**config.mk**
```make
export PLATFORM = ihp-sg13g2
export DESIGN_NAME = shift_word_sender
export DESIGN_NICKNAME = d
export VERILOG_FILES = /design/src/rtl/shift_pkg.sv /design/src/rtl/shift_bit_counter.sv /design/src/rtl/shift_word_sender.sv
export SDC_FILE = /design/constraint.sdc
export NUM_CORES = 1
export LEC_CHECK = 0
export BUFFER_PORTS_ARGS = -buffer_cell sg13g2_buf_2
export CAP_MARGIN = 20
export CORE_AREA = 24 24 87 90
export DETAILED_ROUTE_END_ITERATION = 7
export DIE_AREA = 0 0 111 114
export SYNTH_ARGS = -nofsm -noshare
export SYNTH_HDL_FRONTEND = slang
export SYNTH_SLANG_ARGS = --single-unit
```
**constraint.sdc**
```tcl
create_clock -name clk -period 1.4 [get_ports clk]
set_input_delay 0.14 -clock clk [delete_from_list [all_inputs] [get_ports clk]]
set_output_delay 0.14 -clock clk [all_outputs]
set_load 0.005 [all_outputs]
```
**src/rtl/shift_pkg.sv**
```systemverilog
// Shared definitions for the 4-bit shift register and its word sender:
// shift command encodings on {s1,s0} and the sender state encoding.
package shift_pkg;

    localparam logic [1:0] SEL_HOLD  = 2'b00;
    localparam logic [1:0] SEL_LEFT  = 2'b01;
    localparam logic [1:0] SEL_RIGHT = 2'b10;
    localparam logic [1:0] SEL_LOAD  = 2'b11;

    typedef enum logic [1:0] {
        IDLE   = 2'd0,
        SHIFT  = 2'd1,
        PARITY = 2'd2
    } state_t;

endpackage

```
**src/rtl/shift_bit_counter.sv**
```systemverilog
// Bit counter for the word sender: synchronous clear, count enable and a
// terminal flag raised while the count points at the last bit of the word.
module shift_bit_counter #(
    parameter int WIDTH = 4,
    parameter int CNT_W = $clog2(WIDTH + 1)
) (
    input  logic             clk,
    input  logic             clr,
    input  logic             clear,
    input  logic             en,
    output logic [CNT_W-1:0] cnt,
    output logic             term
);

    // count issued bits; clear has priority so an accept always restarts at 0
    always_ff @(posedge clk or negedge clr) begin
        if (!clr)       cnt <= '0;
        else if (clear) cnt <= '0;
        else if (en)    cnt <= cnt + 1'b1;
    end

    assign term = (cnt == CNT_W'(WIDTH - 1));

endmodule

```
**src/rtl/shift_word_sender.sv**
```systemverilog
// Streams a parallel word, one bit per clock, into a downstream shift
// register together with the matching {s1,s0} shift command.
// Optional build macro SHIFT_WORD_SENDER_PARITY_EN adds a one-cycle PARITY
// state after the shift that presents even parity on sr_sin with a hold
// command, delaying done by one cycle.
module shift_word_sender
    import shift_pkg::*;
#(
    parameter int WIDTH = 4
) (
    input  logic             clk,
    input  logic             clr,
    input  logic             in_valid,
    output logic             in_ready,
    input  logic [WIDTH-1:0] in_data,
    input  logic             in_dir,
    input  logic             hold,
    output logic             sr_s1,
    output logic             sr_s0,
    output logic             sr_sin,
    output logic             busy,
    output logic             done
);

    localparam int CNT_W = $clog2(WIDTH + 1);

    state_t           state;
    logic [1:0]       sel;
    logic [WIDTH-1:0] word;
    logic             dir;
    logic             last_sent;   // all WIDTH commands have been issued
    logic [CNT_W-1:0] cnt;
    logic             term;
    logic             accept;
    logic             step;
    logic [WIDTH-1:0] word_lsb;    // word >> cnt: current bit in position 0
    logic [WIDTH-1:0] word_msb;    // word << cnt: current bit in the top position

    assign in_ready = (state == IDLE);
    assign accept   = in_valid && in_ready;
    assign step     = (state == SHIFT) && !last_sent && !hold;
    assign word_lsb = word >> cnt;
    assign word_msb = word << cnt;
    assign sr_s1    = sel[1];
    assign sr_s0    = sel[0];

    shift_bit_counter #(.WIDTH(WIDTH), .CNT_W(CNT_W)) u_cnt (
        .clk   (clk),
        .clr   (clr),
        .clear (accept),
        .en    (step),
        .cnt   (cnt),
        .term  (term)
    );

    // sender FSM with registered command, serial bit, busy and done
    always_ff @(posedge clk or negedge clr) begin
        if (!clr) begin
            state     <= IDLE;
            sel       <= SEL_HOLD;
            sr_sin    <= 1'b0;
            busy      <= 1'b0;
            done      <= 1'b0;
            word      <= '0;
            dir       <= 1'b0;
            last_sent <= 1'b0;
        end else begin
            done <= 1'b0;
            case (state)
                IDLE: begin
                    sel <= SEL_HOLD;
                    if (accept) begin
                        word      <= in_data;
                        dir       <= in_dir;
                        last_sent <= 1'b0;
                        busy      <= 1'b1;
                        state     <= SHIFT;
                    end
                end
                SHIFT: begin
                    if (last_sent) begin
                        // wrap-up edge: command returns to hold; not stallable
                        sel <= SEL_HOLD;
`ifdef SHIFT_WORD_SENDER_PARITY_EN
                        sr_sin <= ^word;
                        state  <= PARITY;
`else
                        busy  <= 1'b0;
                        done  <= 1'b1;
                        state <= IDLE;
`endif
                    end else if (hold) begin
                        sel <= SEL_HOLD;
                    end else begin
                        sel    <= dir ? SEL_RIGHT : SEL_LEFT;
                        sr_sin <= dir ? word_lsb[0] : word_msb[WIDTH-1];
                        if (term) last_sent <= 1'b1;
                    end
                end
                PARITY: begin
                    sel   <= SEL_HOLD;
                    busy  <= 1'b0;
                    done  <= 1'b1;
                    state <= IDLE;
                end
                default: begin
                    sel   <= SEL_HOLD;
                    busy  <= 1'b0;
                    state <= IDLE;
                end
            endcase
        end
    end

endmodule

```
## Word level (Yosys, flattened, before mapping)

Index checks and enable logic that the tools add are counted.

- Memory bits (read-only): 0
- Bits in writable memories: 0
- Flip-flop bits (word level): 16
- Bits in latches: 0
- Memories kept: 0

- $add $sub $neg: 1
- Reduce and logical (&&, ||, !) cells: 12
- Bitwise logic cells: 2
- Muxes and demuxes: 20
- Div/mod/pow operators: 0
- Shift-type cells: 2
- Multipliers: 0
- Magnitude comparators: 0
- Eq/ne operators: 5

Operator list:

| cell | number |
|---|---|
| 2-bit two-way mux | 6 |
| 1-bit two-way mux | 8 |
| 3-bit two-way mux | 2 |
| 1-bit case mux with 2 select lines | 3 |
| 2-bit AND reduction | 3 |
| 2-bit case mux with 2 select lines | 1 |
| 2-bit nonzero test | 2 |
| 4-bit by 3-bit left shift with 4-bit output | 1 |
| 4-bit by 3-bit >> shifter with 1-bit output | 1 |
| 3-bit by 1-bit adder with 3-bit output (second input constant) | 1 |
| 3-bit by 2-bit == test with 1-bit output (second input constant) | 1 |
| 1-bit logical AND | 3 |
| 3-bit AND reduction | 1 |
| 2-bit by 1-bit == test with 1-bit output (second input constant) | 1 |
| 2-bit == test (second input constant) | 1 |
| 1-bit zero test | 2 |
| 2-bit zero test | 1 |
| 2-bit by 1-bit inequality test with 1-bit output (second input constant) | 1 |
| 2-bit inequality test (second input constant) | 1 |
| 1-bit inverter | 2 |

## Longest topological paths before layout

Gate-level depths: netlist (run 1).

- Depth after elaboration: 5
- Mapped depth: 4

## Modules after synthesis

From an unflattened synthesis (run 1), not the netlist that was laid out.

- Cells, all modules: 57
- Area, all modules: 1163.0 µm²

Modules (own cells, without submodules):

| module | cells an instance | area each (µm²) | instances |
|---|---|---|---|
| shift_word_sender | 44 | 919.9 | 1 |
| shift_bit_counter | 13 | 243.1 | 1 |

## Worst setup path after synthesis (run 1)

No wires, ideal clock.

- Kind: register -> register
- Start: register state[0]
- End: register sr_sin
- Cell stages (with the launch flop): 5
- Arrival: 0.672 ns
- Setup slack: 0.611 ns
- Library setup time: 0.117 ns
- Cell sequence: dfrbpq_1 nand2b_2 or3_1 nor4_1 nand2b_1

- Longest elaborated chain between the ends: 2

Ends and longest elaborated chain:

| element | RTL line | RTL |
|---|---|---|
| start: declaration | shift_word_sender.sv:27 | `state_t state;` |
| start signal: assignment | shift_word_sender.sv:59 | `state <= IDLE;` |
| start signal: assignment | shift_word_sender.sv:77 | `state <= SHIFT;` |
| start signal: assignment | shift_word_sender.sv:90 | `state <= IDLE;` |
| 2-bit by 1-bit == test with 1-bit output | shift_word_sender.sv:69 | `case (state)` |
| 3-bit AND reduction (no line) | -- |  |
| end signal: assignment | shift_word_sender.sv:96 | `sr_sin <= dir ? word_lsb[0] : word_msb[WIDTH-1];` |
| end: declaration | shift_word_sender.sv:20 | `output logic sr_sin,` |

Every way passes these cells.
A chain may end at the register's enable or synchronous reset.

## Final worst setup path (run 1)

Ends and elaborated chain as after synthesis.

==> impl_metrics.toml, run 1 <==
[sta]
tightest_slew_ps = 219
rsz0062_at_grt = "false"
skew_ps = 2.99
min_period_ps = 863
slew_violations = 0
setup_viol = 0
fin_crit_sh = 0.616
whs_ps = 112
fmax_mhz = 1160
tns_ps = 0
drv_fanout = 0
slew_headroom = 0.913
hold_viol = 0

[power_and_ir_drop]
pwr-share-comb = 0.246
p_clk_frac = 0.092
p_leak_uw = 0.160
ir_drop_mv = 4.21
seqPwrFrac = 0.662
cellPowerDensity_nw_per_um2 = 993
power.internal_uw = 995
total_switching_power_uw = 296
netSwitchingFraction = 0.229

[route]
wl_per_cell_um = 24.7
firstDrtPassIters = 3
wl_metal3_um = 781
drcViolationCount = 0
drtIter0Drc = 25
vias = 444
viasPerCell = 6.00
ant_nets = 0
routed-wl-metal4_um = 13
metal2Wirelength_um = 1030
totalWireLength_um = 1830

[yosys]
synthCells = 55
synth_area_um2 = 1130
yosysWarnings = 1
ys_ff_latch = 14
syn_area_per_cell_um2 = 20.6
syn_nets = 64
synth_flop_cell = "dfrbpq_1"
seq_area_frac_synth = 0.606
ys_types = 16

[grt]
grt_util_all_layers = 0.0215
grt_max_degree = 9
grt_pass1_wl_um = 2880
grt.overflow.total = 0
antenna_found_initial = 0
grt_pass1_vias = 443

[hold_path]
hold_class = "in2reg"
hp-start = "in_valid"
holdPathStages = 2
hold_end = "last_sent"

[die]
pin_count = 15
die_w_um = 111
tapCellCount = 0
initial_core_util = 0.298
die_y_um = 114
num_rows = 16
coreArea_um2 = 3800
dieArea_um2 = 12700

[cts]
insertion_delay_ps = 170
h-tree-depth = 1
ctsHoldBuffers = 0
ctsResizeCount = 0
cts_tree = "done"
clk_pin_slew_worst_paths_ps = 70
root_buffer = "buf_2"
cts_buffers = 3
post-cts-setup-buffers = 0
clkSinkCount = 14
clockBufferDepth = 2

[place]
numPortBuffers = 14
place.gp.congestion = 0.504
dp_hpwl_um = 1500

[finish]
fin_nets = 85
layout-drive-gt1-share = 0.257
final_cell_mix = "buf_2 (17), dfrbpq_1 (14), nor2_1 (6), nor3_1 (6)"
antennaDiodeCount = 0
area_growth_pct = 14.9
final_core_util = 0.342
final_common_cell = "buf_2"

[worst_setup_path]
rrSetupSlack_ps = 540
required_ps = 1460
critPathMaxFanout = 7
worstSetupStartpointType = "register"
rr_endpoint = "sr_sin"
rr_worst_depth = 4
arrival_ps = 930
reg2reg_from = "state[0]"
crit_type = "reg2reg"
critical_path.endpoint_type = "register"

[flow_run]
cap_violations = 0

[outcome]
status = "completed"
Yosys cell counts (2+ instances only):
| master | instances | area [µm²] |
|---|---|---|
| xnor2_1 | 3 | 43.5 |
| o21ai_1 | 4 | 36.3 |
| inv_1 | 5 | 27.2 |
| nand2b_1 | 2 | 18.1 |
| mux2_1 | 5 | 90.7 |
| nor2_1 | 6 | 43.5 |
| nand2_1 | 3 | 21.8 |
| dfrbpq_1 | 14 | 686 |
| nor3_1 | 6 | 54.4 |
worst max path at each step:
| stage | start | end | cells after the start |
|---|---|---|---|
| 6_report | state[0] | sr_sin | 4 |
| 5_1_grt | state[0] | sr_sin | 4 |
| 4_1_cts | state[0] | sr_sin | 4 |
| 3_5_place_dp | state[0] | sr_sin | 4 |
| 3_3_place_gp | state[0] | sr_sin | 4 |
| 2_1_floorplan | state[0] | sr_sin | 4 |
area by class of cell:
cell class                 instances  area [µm²]
inverter                           5        27.2
sequential                        14         686
clock buffer                       3        27.2
multi-input combinational         36         419
timing repair buffer              16         142
fill                             261        2500
cells by family after synthesis:
logic type,count (synthesis),share of synthesized area
flops,14,0.606
compound gates,5,0.0401
buf+inv,5,0.0240
mux,6,0.114
xor+xnor,3,0.0385
simple gates,22,0.178
worst max-delay path, cell delays in order, from the launching register on:
cell,delay [ps]
dfrbpq_1,250
nand2b_2,120
or3_1,150
nor4_1,140
nand2b_1,90
flip-flops by register name, indices dropped and copies added, names as in the netlist:
signal	cells
word	4
sr_sin	1
sel	2
last_sent	1
state	1
u_cnt.cnt	3
done	1
dir	1
power by group through the flow:
stage	logic, µW	registers [µW]	clock network [µW]
6_report	318	855	119
5_1_grt	359	875	138
4_1_cts	327	858	126
3_5_place_dp	325	871	0
3_3_place_gp	320	864	0
2_1_floorplan	218	848	0
per-stage QoR:
| stage | total power (µW) | std cells | setup slack, ps | cell area, µm² |
|---|---|---|---|---|
| floorplan | 1070 | 55 | 611 | 1130 |
| global placement | 1180 | 71 | 561 | 1270 |
| detailed placement | 1200 | 71 | 554 | 1270 |
| CTS | 1310 | 74 | 527 | 1300 |
| global route | 1370 | 74 | 466 | 1300 |
| finish | 1290 | 74 | 537 | 1300 |
routing by layer:
layer	part of all wire	vias up	track usage
Metal1	-	238	-
Metal2	0.56	204	0.0586
Metal3	0.43	2	0.0313
Metal4	0.0071	0	0
Metal5	0	-	0
Power figures use the tool's default switching activity.
==> run 2: changes to the inputs <==
Clock period 1.4 ns to 0.8 ns, I/O delays scaled along.
==> impl_metrics.toml, run 2 (synthesis results as in run 1) <==
[outcome]
status = "completed"

[place]
numPortBuffers = 14
dp_slack_ps = 10.2
place.gp.congestion = 0.498
placed_cell_area_um2 = 1330
dp_hpwl_um = 1510
placed_cells = 78

[cts]
clockBufferDepth = 2
cts_tree = "done"
root_buffer = "buf_2"
cts_buffers = 3
h-tree-depth = 1
clkSinkCount = 14
clk_pin_slew_worst_paths_ps = 70
insertion_delay_ps = 170

[sta]
hold_viol = 0
drv_fanout = 0
tightest_slew_ps = 201
whs_ps = 59.2
fin_crit_sh = 0.995
slew_violations = 0
worst_slack_ps = 3.77
skew_ps = 4.26
slew_headroom = 0.920
min_period_ps = 796
fmax_mhz = 1260
rsz0062_at_grt = "true"
setup_viol = 0

[grt]
antenna_found_initial = 0
grt_pass1_vias = 471
grt_pass1_wl_um = 2910
grt_max_degree = 9
grt_util_all_layers = 0.0215
grt.overflow.total = 0

[finish]
design_area_um2 = 1420
largest_register_ffs = 4
final_common_cell = "buf_2"
reg_top3 = "word: 4 flops, u_cnt.cnt: 3 flops, sel: 2 flops"
final_cell_mix = "buf_2 (19), dfrbpq_1 (12), buf_1 (12)"
area_growth_pct = 25.2
largest-register = "word"
final_cells = 86
fin_nets = 97
antennaDiodeCount = 0
layout-drive-gt1-share = 0.302

[route]
firstDrtPassIters = 3
wl_per_cell_um = 21.8
drtIter0Drc = 28
ant_nets = 0
totalWireLength_um = 1880
viasPerCell = 5.38
vias = 463
drcViolationCount = 0

[worst_setup_path]
crit_path_max_incr_delay_ps = 230
rrSetupSlack_ps = 4
arrival_ps = 860
crit_chain = "mux2_1 -> nor3_1 -> nor4_2 -> nand2b_1"
required_ps = 860
critPathMaxFanout = 6
rr_worst_depth = 4
rr_endpoint = "sr_sin"
reg2reg_from = "u_cnt.cnt[0]"
critical-path-slowest-cell = "dfrbpq_2"
critical_path.endpoint_type = "register"
crit_type = "reg2reg"
worstSetupStartpointType = "register"

[power_and_ir_drop]
pwr-share-comb = 0.298
seqPwrFrac = 0.619
cellPowerDensity_nw_per_um2 = 1690
ir_drop_mv = 6.32
total_switching_power_uw = 553
p_leak_uw = 0.155
p_clk_frac = 0.083
netSwitchingFraction = 0.231
total_power_uw = 2390
power.internal_uw = 1840

[die]
pin_count = 15
die_y_um = 114
num_rows = 16
initial_core_util = 0.298
tapCellCount = 0
dieArea_um2 = 12700
coreArea_um2 = 3800
die_w_um = 111

[hold_path]
holdPathStages = 2
hold_class = "in2reg"
hp-start = "in_valid"
hold_end = "last_sent"

[flow_run]
cap_violations = 0
## run 2: routing by layer
| metal | wire length [µm] | track usage | up-vias |
|---|---|---|---|
| Metal5 | 0 | 0 | - |
| Metal4 | 29 | 0 | 0 |
| Metal3 | 788 | 0.0321 | 4 |
| Metal2 | 1060 | 0.0575 | 198 |
| Metal1 | - | - | 261 |
## run 2: worst max path at each step
stage	end	from	slack, ps	depth (start not counted)
floorplan	sr_sin	state[0]	10	4
global placement	u_cnt.cnt[2]	last_sent	30	5
detailed placement	sr_sin	u_cnt.cnt[0]	10	4
CTS	sr_sin	u_cnt.cnt[1]	10	4
global route	sr_sin	u_cnt.cnt[0]	-30	4
finish	sr_sin	u_cnt.cnt[0]	4	4
## run 2: critical path: cells and delay by family (launching register included)
kind	cells	cell delay, ps
flip-flops	1	230
AND/OR/NAND/NOR	3	280
multiplexers	1	170
## run 2: power by group through the flow
stage | clock network [µW] | logic, µW | registers, µW
after floorplan | 0 | 381 | 1480
after global placement | 0 | 634 | 1500
after detailed placement | 0 | 641 | 1500
after CTS | 211 | 649 | 1490
after global routing | 240 | 795 | 1500
final | 198 | 711 | 1480
## run 2: repair_timing
| action | CTS | global route |
|---|---|---|
| endpoints found under the setup margin | 1 | 3 |
| setup buffers | 0 | 5 |
| gates resized for setup | 2 | 4 |
| pin swaps | 0 | 2 |
| hold buffers | 0 | 0 |
## run 2: through the flow
stage                     setup TNS, ps  utilization
after global placement                0        0.349
after floorplan                       0            -
after global routing              -46.5        0.373
after detailed placement              0        0.349
after CTS                             0        0.357
final                                 0        0.373
## run 2: layout make-up
| cell class | count | area, µm² |
|---|---|---|
| repair buffers | 28 | 232 |
| multi-input cells | 36 | 441 |
| fillers | 246 | 2390 |
| flip-flops and latches | 14 | 689 |
| inverters | 5 | 27.2 |
| clock buffers | 3 | 27.2 |
